==> config.mk <==
export PLATFORM = ihp-sg13g2
export DESIGN_NAME = aes_round_sequencer
export DESIGN_NICKNAME = d
export VERILOG_FILES = /design/src/rtl/aes_pkg.sv /design/src/rtl/aes_seq_counter.sv /design/src/rtl/aes_round_sequencer.sv
export SDC_FILE = /design/constraint.sdc
export NUM_CORES = 1
export LEC_CHECK = 0
export BUFFER_PORTS_ARGS = -buffer_cell sg13g2_buf_2
export CORE_MARGIN = 25
export CORE_UTILIZATION = 25
export CTS_BUF_LIST = sg13g2_buf_4
export CTS_CLUSTER_DIAMETER = 30
export CTS_CLUSTER_SIZE = 5
export DETAILED_ROUTE_END_ITERATION = 10
export PLACE_DENSITY = 0.48
export SLEW_MARGIN = 20
export SYNTH_ARGS = -nofsm -noshare
export SYNTH_HDL_FRONTEND = slang
export SYNTH_SLANG_ARGS = --single-unit
==> constraint.sdc <==
create_clock -name clk -period 2.34 [get_ports clk]
set_input_delay 0.234 -clock clk [delete_from_list [all_inputs] [get_ports clk]]
set_output_delay 0.234 -clock clk [all_outputs]
set_load 0.05 [all_outputs]
==> src/rtl/aes_pkg.sv <==
// Purpose: shared mode/state types, last-round constants and lookup for the AES round sequencer.
// Latency: n/a (types, constants and a pure function only).
// Backpressure: n/a.
package aes_pkg;

  // Key-length selection as driven to aes_rounddata; 11 is an alias of AES-256.
  typedef enum logic [1:0] {
    AES_128     = 2'b00,
    AES_192     = 2'b01,
    AES_256     = 2'b10,
    AES_256_ALT = 2'b11
  } aes_mode_t;

  localparam logic [3:0] LAST_ROUND_128 = 4'd10;
  localparam logic [3:0] LAST_ROUND_192 = 4'd12;
  localparam logic [3:0] LAST_ROUND_256 = 4'd14;

  typedef enum logic [1:0] {
    IDLE = 2'b00,
    ARK0 = 2'b01,
    SUB  = 2'b10,
    CAPT = 2'b11
  } aes_seq_state_t;

  function automatic logic [3:0] last_round(input aes_mode_t mode);
    case (mode)
      AES_128: return LAST_ROUND_128;
      AES_192: return LAST_ROUND_192;
      default: return LAST_ROUND_256;
    endcase
  endfunction

endpackage

==> src/rtl/aes_seq_counter.sv <==
// Purpose: round / width_sel counter pair with clear, increment and terminal-count flags.
// Latency: counts update one edge after clr/inc; terminal counts are combinational on the flops.
// Backpressure: none; the owning FSM decides when to increment.
// Ports: clk, reset (sync, active-high); clr zeroes both counters and wins over the increments;
//   rnd_inc/ws_inc advance round/width_sel; last_rnd is the round index that raises rnd_tc;
//   ws_tc is high while width_sel holds the final sub-cycle index.
module aes_seq_counter
  import aes_pkg::*;
#(
  parameter int SUB_CYCLES = 16
) (
  input  logic       clk,
  input  logic       reset,
  input  logic       clr,
  input  logic       rnd_inc,
  input  logic       ws_inc,
  input  logic [3:0] last_rnd,
  output logic [3:0] round,
  output logic [3:0] width_sel,
  output logic       ws_tc,
  output logic       rnd_tc
);

  localparam logic [3:0] WS_LAST = 4'(SUB_CYCLES - 1);

  logic [3:0] round_q, round_d;
  logic [3:0] width_sel_q, width_sel_d;

  assign round     = round_q;
  assign width_sel = width_sel_q;
  assign ws_tc     = (width_sel_q == WS_LAST);
  assign rnd_tc    = (round_q == last_rnd);

  always_comb begin
    round_d     = round_q;
    width_sel_d = width_sel_q;
    if (clr) begin
      round_d     = 4'd0;
      width_sel_d = 4'd0;
    end else begin
      if (rnd_inc) round_d = round_q + 4'd1;
      // The sub-cycle sweep is the only counter that wraps.
      if (ws_inc)  width_sel_d = ws_tc ? 4'd0 : width_sel_q + 4'd1;
    end
  end

  always_ff @(posedge clk) begin
    if (reset) begin
      round_q     <= 4'd0;
      width_sel_q <= 4'd0;
    end else begin
      round_q     <= round_d;
      width_sel_q <= width_sel_d;
    end
  end

endmodule

==> src/rtl/aes_round_sequencer.sv <==
// Purpose: AES state register + round FSM feeding aes_rounddata (ARK0, then SUB sweep + CAPT per round).
// Latency: accept edge to done pulse = 1 + last_round*(SUB_CYCLES+1) cycles (171/205/239).
// Backpressure: ready only in IDLE; start while busy is dropped, no queueing.
// Ports: start/mode/plaintext in (sampled on accept), rd_data_out in from aes_rounddata;
//   rd_data_in/round/width_sel/mode_q out to aes_rounddata; ready/busy/done/ciphertext status.
// Option: define AES_SEQ_ABORT_EN to add an 'abort' input that returns to IDLE without done.
module aes_round_sequencer
  import aes_pkg::*;
#(
  parameter int SUB_CYCLES = 16
) (
  input  logic         clk,
  input  logic         reset,
`ifdef AES_SEQ_ABORT_EN
  input  logic         abort,
`endif
  input  logic         start,
  input  logic [1:0]   mode,
  input  logic [127:0] plaintext,
  input  logic [127:0] rd_data_out,
  output logic [127:0] rd_data_in,
  output logic [3:0]   round,
  output logic [3:0]   width_sel,
  output logic [1:0]   mode_q,
  output logic         ready,
  output logic         busy,
  output logic         done,
  output logic [127:0] ciphertext
);

  aes_seq_state_t state_q, state_d;
  logic [127:0]   data_q, data_d;
  logic [127:0]   ct_q, ct_d;
  logic [1:0]     mode_d;
  logic           done_q, done_d;

  logic cnt_clr, rnd_inc, ws_inc, ws_tc, rnd_tc;

  aes_seq_counter #(
    .SUB_CYCLES(SUB_CYCLES)
  ) u_cnt (
    .clk      (clk),
    .reset    (reset),
    .clr      (cnt_clr),
    .rnd_inc  (rnd_inc),
    .ws_inc   (ws_inc),
    .last_rnd (last_round(aes_mode_t'(mode_q))),
    .round    (round),
    .width_sel(width_sel),
    .ws_tc    (ws_tc),
    .rnd_tc   (rnd_tc)
  );

  assign rd_data_in = data_q;
  assign ciphertext = ct_q;
  assign done       = done_q;
  assign ready      = (state_q == IDLE);
  assign busy       = (state_q != IDLE);

  always_comb begin
    state_d = state_q;
    data_d  = data_q;
    mode_d  = mode_q;
    ct_d    = ct_q;
    done_d  = 1'b0;
    cnt_clr = 1'b0;
    rnd_inc = 1'b0;
    ws_inc  = 1'b0;
    case (state_q)
      IDLE: begin
        if (start) begin
          data_d  = plaintext;
          mode_d  = mode;
          cnt_clr = 1'b1;
          state_d = ARK0;
        end
      end
      ARK0: begin
        // Initial AddRoundKey result comes straight back from aes_rounddata.
        data_d  = rd_data_out;
        rnd_inc = 1'b1;
        state_d = SUB;
      end
      SUB: begin
        // State is held while aes_rounddata walks the bytes.
        ws_inc = 1'b1;
        if (ws_tc) state_d = CAPT;
      end
      CAPT: begin
        data_d = rd_data_out;
        if (rnd_tc) begin
          ct_d    = rd_data_out;
          done_d  = 1'b1;
          state_d = IDLE;
        end else begin
          rnd_inc = 1'b1;
          state_d = SUB;
        end
      end
      default: state_d = IDLE;
    endcase
`ifdef AES_SEQ_ABORT_EN
    // Abort drops the block: no done, ciphertext untouched, counters zeroed.
    if (abort && (state_q != IDLE)) begin
      state_d = IDLE;
      data_d  = data_q;
      ct_d    = ct_q;
      done_d  = 1'b0;
      cnt_clr = 1'b1;
      rnd_inc = 1'b0;
      ws_inc  = 1'b0;
    end
`endif
  end

  always_ff @(posedge clk) begin
    if (reset) begin
      state_q <= IDLE;
      data_q  <= '0;
      mode_q  <= 2'b00;
      ct_q    <= '0;
      done_q  <= 1'b0;
    end else begin
      state_q <= state_d;
      data_q  <= data_d;
      mode_q  <= mode_d;
      ct_q    <= ct_d;
      done_q  <= done_d;
    end
  end

endmodule
==> run metrics, run 1 <==
status finished, violations left; violated checks max-fanout violations; CP arrival 2250 ps; P_leak 4070 nW; first-pass GRT wire length roughly 120000 um; Avg Vias per Cell around 4.9; clock share of power between 30% and 40%; crit path max-delay cell type dlygate4sd3_1; crit-path cells or2_1 -> inv_8 -> buf_4 -> buf_2 -> buf_1 -> mux2_1 -> dlygate4sd3_1 -> nor2_1 -> nor3_1; Mapped Avg Cell Area ~19 um2; initial core utilization 25.4%; DR DRC count 0; DR iter-0 viols 730; CTS clk-pin slew, worst paths 40 ps; Buf+Inv Stages, Crit Path 5; clk buf depth 3; Synth Warn # 1; number of setup buffers added after CTS 0; Psw roughly 2.8 mW; Setup crit start kind flip-flop; hold path depth 4; cts bufs inserted 114; Switching Fraction 22.6%; gr busiest metal Metal2; worst-path maximum fanout 8; # H-tree levels 4; Total Wirelength a little over 80000 um; CTS tree done; fin crit share between 70 and 80%; cell row count just over 80; FF+latch count, synth 269; wire per inst ~31 um; Metal4 usage less than 1%; most common cell after layout, fill and taps aside buf_2; Synth Instances ~1300; worst skew pair latency 540 ps; r2r setup slk between 500 and 600 ps; area delta synth->final 52.5%; HPWL after DPL 64100 um; largest net degree at the start of global routing 17; max cap viols 0; antenna violations before repair 0; Max transition margin 89.1%; Die Width 368 um; Primary FF master, synth dfrbpq_1; CP endpoint kind flip-flop; Setup CP Type flip-flop to flip-flop; Pre-antenna DRT Iters 4; Metal2 usage 19.6%; RePlAce Congestion 0.602; hold_sp plaintext[20]; sequential area share after synthesis 52.1%; via count 13100; Metal3 Usage GRT approximately an eighth; Worst path max stage delay around 380 ps; share of the synthesized area in the top cell type between 50% and 60%; crit-path leading delay family buffers and inverters; max-fanout violation count 1; clk_skew 35.5 ps; Final Hold Viols 0; combinational power share 15.9%; final core occ 38.7%; Tmin final 1840 ps; core box area 0.0997 mm2; worst hold slack 71.1 ps; Flop pwr share 53.5%; Antenna Nets Post-Route 0; Slew @ Worst Pin ~270 ps; io pins 530; Hold Crit Class input port to flip-flop; die area 0.136 mm2; Critical Path RT 2750 ps; Final #Nets about 2800; post-synth cell types 26; Worst R2R End rd_data_in[98]$_SDFFE_PP0P_; root buf cell buf_4; f_max ~540 MHz; hold buffers post-CTS 270; gr ovfl total 0; Taps Inserted 0; setup TNS 0 ps; Hold Path Sink rd_data_in[20]$_SDFFE_PP0P_; RSZ-0062 raised after global routing false; maximum VDD drop 4.36 mV; Die H 368 um; Synth Cell Area approximately 0.025 mm2; Final Setup Violations 0; post-cts sizing count 0; number of global-route vias before repair between 10000 and 15000; PD cells 319 mW/mm2; largest cells by area after synthesis dfrbpq_1, mux2_1, nor2b_1, nor2_1, nor3_1; P_int approximately 9.5 mW; n_diodes 0; GRT Util Overall between 7 and 8%; worst r2r path cells 9; Synth area leader dfrbpq_1; fin. max-slew vios 0; fraction of layout cells with a size suffix above 1 27.4%; commonest non-fill, non-tap cells in the layout buf_2, dlygate4sd3_1, dfrbpq_1, tiehi, nor2_1; FF-to-FF Start state_q[1]$_SDFFE_PP0P_; Buffers on Ports about 530; clock sink total around 270
stage by stage:
stage | setup slack (ps) | cells | instance area, um2 | total power [mW]
2_1_floorplan | 1020 | 1593 | 27300 | 7.72
3_3_place_gp | 763 | 2181 | 31700 | 8.31
3_5_place_dp | 723 | 2181 | 31700 | 8.31
4_1_cts | 409 | 2652 | 38500 | 12.4
5_1_grt | 335 | 2656 | 38600 | 12.8
6_report | 504 | 2656 | 38600 | 12.3
final cells by class:
class | count | area, um2
clock buffers | 129 | 1870
multi-input cells | 947 | 10500
fillers | 6327 | 61100
flip-flops and latches | 269 | 13200
clock inverters | 72 | 523
tie cells | 269 | 1950
inverters | 2 | 23.6
repair buffers | 968 | 10600
power by group through the flow:
stage | combinational [mW] | clock [mW] | sequential (mW)
after detailed placement | 1.66 | 0 | 6.66
after floorplan | 0.722 | 0 | 7.00
final | 1.95 | 3.77 | 6.59
after global placement | 1.65 | 0 | 6.65
after global routing | 2.11 | 4.12 | 6.60
after CTS | 1.96 | 3.83 | 6.59
how the worst max path moves through the flow:
| stage | from | end | slack (ps) | cells after the start |
|---|---|---|---|---|
| finish | state_q[1]$_SDFFE_PP0P_ | rd_data_in[98]$_SDFFE_PP0P_ | 500 | 9 |
| global route | state_q[1]$_SDFFE_PP0P_ | ready | 340 | 5 |
| CTS | state_q[1]$_SDFFE_PP0P_ | ready | 410 | 5 |
| detailed placement | u_cnt.round[1]$_SDFFE_PP0P_ | ciphertext[19]$_SDFFE_PP0P_ | 720 | 6 |
| global placement | u_cnt.round[1]$_SDFFE_PP0P_ | ciphertext[17]$_SDFFE_PP0P_ | 760 | 6 |
| floorplan | u_cnt.round[1]$_SDFFE_PP0P_ | ciphertext[100]$_SDFFE_PP0P_ | 1020 | 8 |
cell families (layout without fill, tap and decap cells):
family,Yosys count,after routing,synth area share (%)
and+or+nand+nor,678,678,22.4
DFF,269,269,52.1
muxes,256,256,18.3
buffers and inverters,108,1171,6.49
xor gates and xnor gates,8,8,0.459
AOI/OAI and AO/OA,5,5,0.208
other,1,269,0.0287
worst min-delay path, cell delays in order:
cell	delay, ps
buf_2	60
mux2_1	130
nor2_1	70
nor3_1	40
registers in the layout (all words and copies together), names as in the netlist:
register,cells
done,1
u_cnt.round,4
ciphertext,128
mode_q,2
rd_data_in,128
u_cnt.width_sel,4
state_q,2
routing by layer:
metal	wire length [um]	share of wire, %
Metal5	0	0
Metal4	1690	2.1
Metal3	34000	42
Metal2	45300	56
synth_stat cells (2+ instances only):
master      n
dfrbpq_1  269
nand4_1     3
buf_1      42
mux2_1    256
nand3_1     6
nor2b_1   260
or2_1       2
buf_8      14
buf_4      11
buf_2      26
buf_16     13
nand2_1     5
xnor2_1     2
and2_1      2
nor3_1    131
a21oi_1     3
nor2_1    266
xor2_1      6
(Power assumes the default switching activity.)
==> run 2, diff against run 1 <==
- clock period: 2.34 -> 1.8 ns (I/O delays scaled with it)
==> run 2 against run 1 <==
The flow still finishes with violations (max-fanout violations). Cell count grew 0.45%. Register-to-register slack lost 330 ps. Worst hold slack better by 220 ps. Sequential share of layout area is 0.40 points lower. Setup slack worse by 330 ps. Critical path depth fell by 1. Clock skew shrank 1.9 ps. Via count grew 1.4%. Critical endpoint is now rd_data_in[32]$_SDFFE_PP0P_. Highest routed layer unchanged.
==> run metrics, run 2 (synthesis gave the netlist of run 1 again) <==
fraction of layout cells with a size suffix above 1 28.5% (was 27.4%); Taps Inserted 0 (unchanged); root buf cell buf_4 (unchanged); maximum VDD drop 6.33 mV (was 4.36 mV); PD cells 407 mW/mm2 (was 319 mW/mm2); Cell Count, Final, Fillers Out 2668 (was 2656); Seq. cell area 0.0132 mm2 (about the same); status finished, violations left (unchanged); Die Width 368 um (unchanged); Antenna Nets Post-Route 0 (unchanged); Setup CP Type flip-flop to flip-flop (unchanged); clk buf depth 3 (unchanged); Tmin final 1620 ps (was 1840 ps); worst-path maximum fanout 8 (unchanged); fillers 6279 (was 6327); multi-input logic area 0.0105 mm2 (about the same); Placed Instances 2188 (was 2181); Buffers on Ports 529 (unchanged); RePlAce Congestion 0.601 (was 0.602); setup TNS 0 ps (unchanged); worst hold slack 296 ps (was 71.1 ps); io pins 530 (unchanged); number of setup buffers added after CTS 0 (unchanged); Setup WS pre-CTS 145 ps (was 723 ps); DR iter-0 viols 662 (was 730); n_diodes 0 (unchanged); max-fanout violation count 1 (unchanged); total power 15.9 mW (was 12.3 mW); CP arrival 2030 ps (was 2250 ps); CTS clk-pin slew, worst paths 40 ps (about the same); Worst path max stage delay 390 ps (was 380 ps); CTS tree done (unchanged); crit-path cells or2_2 -> inv_8 -> buf_2 -> buf_1 -> mux2_1 -> dlygate4sd3_1 -> nor2_1 -> nor3_1 (was or2_1 -> inv_8 -> buf_4 -> buf_2 -> buf_1 -> mux2_1 -> dlygate4sd3_1 -> nor2_1 -> nor3_1); Slew @ Worst Pin 474 ps (was 272 ps); Hold Crit Class input port to flip-flop (unchanged); Final #Nets 2849 (was 2832); GRT Util Overall 7.68% (was 7.67%); fin. max-slew vios 0 (unchanged); final worst slack 177 ps (was 504 ps); cell row count 83 (unchanged); via count 13200 (was 13100); most common cell after layout, fill and taps aside buf_2 (unchanged); wire per inst 30.5 um (about the same); RSZ-0062 raised after global routing false (unchanged); crit-path leading delay family buffers and inverters (unchanged); Setup crit start kind flip-flop (unchanged); largest net degree at the start of global routing 17 (unchanged); f_max 616 MHz (was 545 MHz); first-pass GRT wire length 116000 um (was 115000 um); max cap viols 0 (unchanged); CP endpoint kind flip-flop (unchanged); Buf+Inv Stages, Crit Path 4 (was 5); clock sink total 269 (unchanged); antenna violations before repair 0 (unchanged); fin crit share 90.2% (was 78.5%); P_leak 4050 nW (was 4070 nW); HPWL after DPL 63700 um (was 64100 um); worst skew pair latency 530 ps (was 540 ps); crit path max-delay cell type dlygate4sd3_1 (unchanged); violated checks max-fanout violations (unchanged); DR DRC count 0 (unchanged); cts bufs inserted 118 (was 114); commonest non-fill, non-tap cells in the layout buf_2, dlygate4sd3_1, tiehi (was buf_2, dlygate4sd3_1, dfrbpq_1, tiehi, nor2_1); Max transition margin 81.1% (was 89.1%); area delta synth->final 54.3% (was 52.5%); clk_skew 33.6 ps (was 35.5 ps); # H-tree levels 4 (unchanged); Critical Path RT 2210 ps (was 2750 ps); number of global-route vias before repair 14200 (about the same); die area 0.136 mm2 (unchanged); Final Hold Viols 0 (unchanged); Total Wirelength 81400 um (was 81000 um); Pre-antenna DRT Iters 4 (unchanged); gr ovfl total 0 (unchanged); core box area 0.0997 mm2 (unchanged); initial core utilization 25.4% (unchanged); Avg Vias per Cell 4.96 (was 4.92); Die H 368 um (unchanged); Final Setup Violations 0 (unchanged)
-- run 2: changes by cell type in the layout (fill, tap and decap cells not counted), moves of 11 or more --
| cell | delta |
|---|---|
| buf_8 | +17 |
| buf_2 | +24 |
| inv_4 | -11 |
| inv_1 | +19 |
| buf_1 | -43 |
-- run 2: through the flow --
step	util, %	area (um2)
floorplan	-	27300
global placement	32.2	32100
detailed placement	32.2	32100
CTS	39.1	39000
global route	39.2	39100
finish	39.2	39100
-- run 2: per-layer routing --
layer	global-route usage, %	vias to the layer above	wire (um)
Metal5	0	-	0
Metal4	0.108	0	2170
Metal3	11.5	256	33400
Metal1	-	6947	-
Metal2	20.0	6033	45900
-- run 2: area by class of cell --
cell class / count / area share [%]
sequential: 269 / 33.7
timing repair buffer: 981 / 28.4
multi-input combinational: 947 / 26.9
tie: 269 / 5.00
clock buffer: 129 / 4.79
clock inverter: 71 / 1.13
inverter: 2 / 0.0604
-- run 2: path summary, 6_finish.rpt --
kind                                               from                          end  slack [ps]  cells after the start
worst max-delay path            state_q[0]$_SDFFE_PP0P_  rd_data_in[32]$_SDFFE_PP0P_         180                      8
worst min-delay path                    rd_data_out[27]  ciphertext[27]$_SDFFE_PP0P_         300                      4
worst max register to register  state_q[0]$_SDFFE_PP0P_  rd_data_in[32]$_SDFFE_PP0P_         180                      8
worst min register to register  state_q[0]$_SDFFE_PP0P_      state_q[0]$_SDFFE_PP0P_         300                      1
-- run 2: report_power, final --
group	switching, mW	internal (mW)
clock	1.99	2.75
combinational	1.40	1.20
sequential	0.111	8.45
-- run 2: tightest hold or removal path, delay by kind of cell --
family	cells	cell delay (ps)
buffers and inverters	2	440
multiplexers	1	110
AND/OR/NAND/NOR	1	70
-- run 2: repair_timing --
action | in CTS | in global routing
cloned | 0 | 0
endpoints found under the hold margin | 261 | 1
setup endpoints to repair | 1 | 7
hold buffers | 279 | 1
resized for setup | 2 | 10
pin swaps | 0 | 1
==> run 3, diff against run 2 <==
- clock period: 1.8 -> 2.02 ns (I/O delays scaled with it)
==> run 3 against run 2 <==
The run still ends with max-fanout violations unresolved. Global-route usage is 0.072 points lower. First-iteration DRC count is 6.0% lower. Power is 11% lower. Sequential cell count stayed put. Critical endpoint is now mode_q[1]$_SDFFE_PP0P_. Largest power group unchanged. Highest routed layer is now Metal5.
==> run metrics, run 3 (synthesis gave the netlist of run 1 again) <==
status finished, violations left (unchanged); violated checks max-fanout violations (unchanged); CTS tree done (unchanged); via count 13100 (was 13200); Avg Vias per Cell 4.92 (was 4.96); cts bufs inserted 114 (was 118); root buf cell buf_4 (unchanged); # H-tree levels 4 (unchanged); Die H 368 um (unchanged); CP arrival 2180 ps (was 2030 ps); setup TNS 0 ps (unchanged); worst hold slack 315 ps (was 296 ps); Tmin final 1800 ps (was 1620 ps); Pre-antenna DRT Iters 4 (unchanged); Critical Path RT 2400 ps (was 2210 ps); RSZ-0062 raised after global routing false (unchanged); fillers 6327 (was 6279); Max transition margin 89.0% (was 81.1%); HPWL after DPL 63700 um (about the same); CP endpoint kind flip-flop (unchanged); WL Metal2 44900 um (was 45900 um); RePlAce Congestion 0.593 (was 0.601); core box area 0.0997 mm2 (unchanged); clk_skew 23.7 ps (was 33.6 ps); max-fanout violation count 1 (unchanged); initial core utilization 25.4% (unchanged); f_max 556 MHz (was 616 MHz); total power 14.2 mW (was 15.9 mW); io pins 530 (unchanged); Taps Inserted 0 (unchanged); largest net degree at the start of global routing 17 (unchanged); first-pass GRT wire length 115000 um (was 116000 um); clock sink total 269 (unchanged); Final Setup Violations 0 (unchanged); most common cell after layout, fill and taps aside buf_2 (unchanged); commonest non-fill, non-tap cells in the layout buf_2, dlygate4sd3_1, dfrbpq_1, tiehi, nor2_1 (was buf_2, dlygate4sd3_1, tiehi); WL Metal3 33700 um (was 33400 um); Placed Instances 2191 (was 2188); maximum VDD drop 4.99 mV (was 6.33 mV); wire per inst 30.1 um (was 30.5 um); fin. max-slew vios 0 (unchanged); Final Hold Viols 0 (unchanged); Cell Count, Final, Fillers Out 2669 (was 2668); worst skew pair latency 520 ps (was 530 ps); Hold Crit Class flip-flop to flip-flop (was input port to flip-flop); fraction of layout cells with a size suffix above 1 27.2% (was 28.5%); PD cells 366 mW/mm2 (was 407 mW/mm2); final worst slack 220 ps (was 177 ps); n_diodes 0 (unchanged); DR DRC count 0 (unchanged); Slew @ Worst Pin 275 ps (was 474 ps); GRT Util Overall 7.61% (was 7.68%); max cap viols 0 (unchanged); Antenna Nets Post-Route 0 (unchanged); multi-input logic area 0.0105 mm2 (about the same); gr ovfl total 0 (unchanged); Setup WS pre-CTS 493 ps (was 145 ps); Buffers on Ports 529 (unchanged); worst-path maximum fanout 8 (unchanged); die area 0.136 mm2 (unchanged); Setup crit start kind flip-flop (unchanged); DR WL Metal4 1690 um (was 2170 um); antenna violations before repair 0 (unchanged); number of global-route vias before repair 14200 (about the same); Seq. cell area 0.0132 mm2 (about the same); CTS clk-pin slew, worst paths 40 ps (about the same); fin crit share 89.1% (was 90.2%); Total Wirelength 80200 um (was 81400 um); number of setup buffers added after CTS 0 (unchanged); Setup CP Type flip-flop to flip-flop (unchanged); clk buf depth 3 (unchanged); P_leak 4050 nW (about the same); DR iter-0 viols 622 (was 662); Final #Nets 2849 (unchanged); Die Width 368 um (unchanged); area delta synth->final 53.3% (was 54.3%); cell row count 83 (unchanged)
## run 3: through the flow
step / cell area (um2) / util (%)
floorplan: 27300 / -
detailed placement: 31900 / 32.0
global route: 38800 / 38.9
CTS: 38800 / 38.9
global placement: 31900 / 32.0
finish: 38800 / 38.9
## run 3: worst paths after layout
check	start	end	slack, ps	cells past startpoint
setup reg to reg	state_q[1]$_SDFFE_PP0P_	mode_q[1]$_SDFFE_PP0P_	220	7
setup / recovery	state_q[1]$_SDFFE_PP0P_	mode_q[1]$_SDFFE_PP0P_	220	7
hold reg to reg	rd_data_in[24]$_SDFFE_PP0P_	rd_data_in[24]$_SDFFE_PP0P_	320	2
hold / removal	rd_data_in[24]$_SDFFE_PP0P_	rd_data_in[24]$_SDFFE_PP0P_	320	2
## run 3: final cells by class
class | instances | share of cell area, %
Clock buffer | 129 | 4.83
Sequential cell | 269 | 34.0
Multi-Input combinational cell | 947 | 27.0
Timing Repair Buffer | 985 | 27.9
Tie cell | 269 | 5.03
Clock inverter | 68 | 1.20
Inverter | 2 | 0.0608
## run 3: worst max-delay path: stages (launching register included)
cell,delay [ps]
dfrbpq_1,220
or2_1,190
inv_8,80
buf_1,220
nand3_1,120
dlygate4sd3_1,400
a21oi_1,70
dlygate4sd3_1,380
## run 3: power by group
part           internal [mW]  switching [mW]
combinational           1.04            1.25
clock                   2.47            1.79
sequential              7.53          0.0992
total                   11.0            3.14
## run 3: repair_timing
| item | 4_1_cts | 5_1_grt |
|---|---|---|
| gates resized for setup | 0 | 1 |
| endpoints found under the hold margin | 259 | 7 |
| setup endpoints to repair | 0 | 1 |
| hold buffers | 280 | 1 |
## run 3: layer usage
metal | share of wire [%] | track usage [%] | up-vias
Metal1 | - | - | 6952
Metal2 | 56 | 19.4 | 6000
Metal3 | 42 | 11.7 | 187
Metal4 | 2.1 | 0.139 | 4
Metal5 | 0.015 | 0 | -
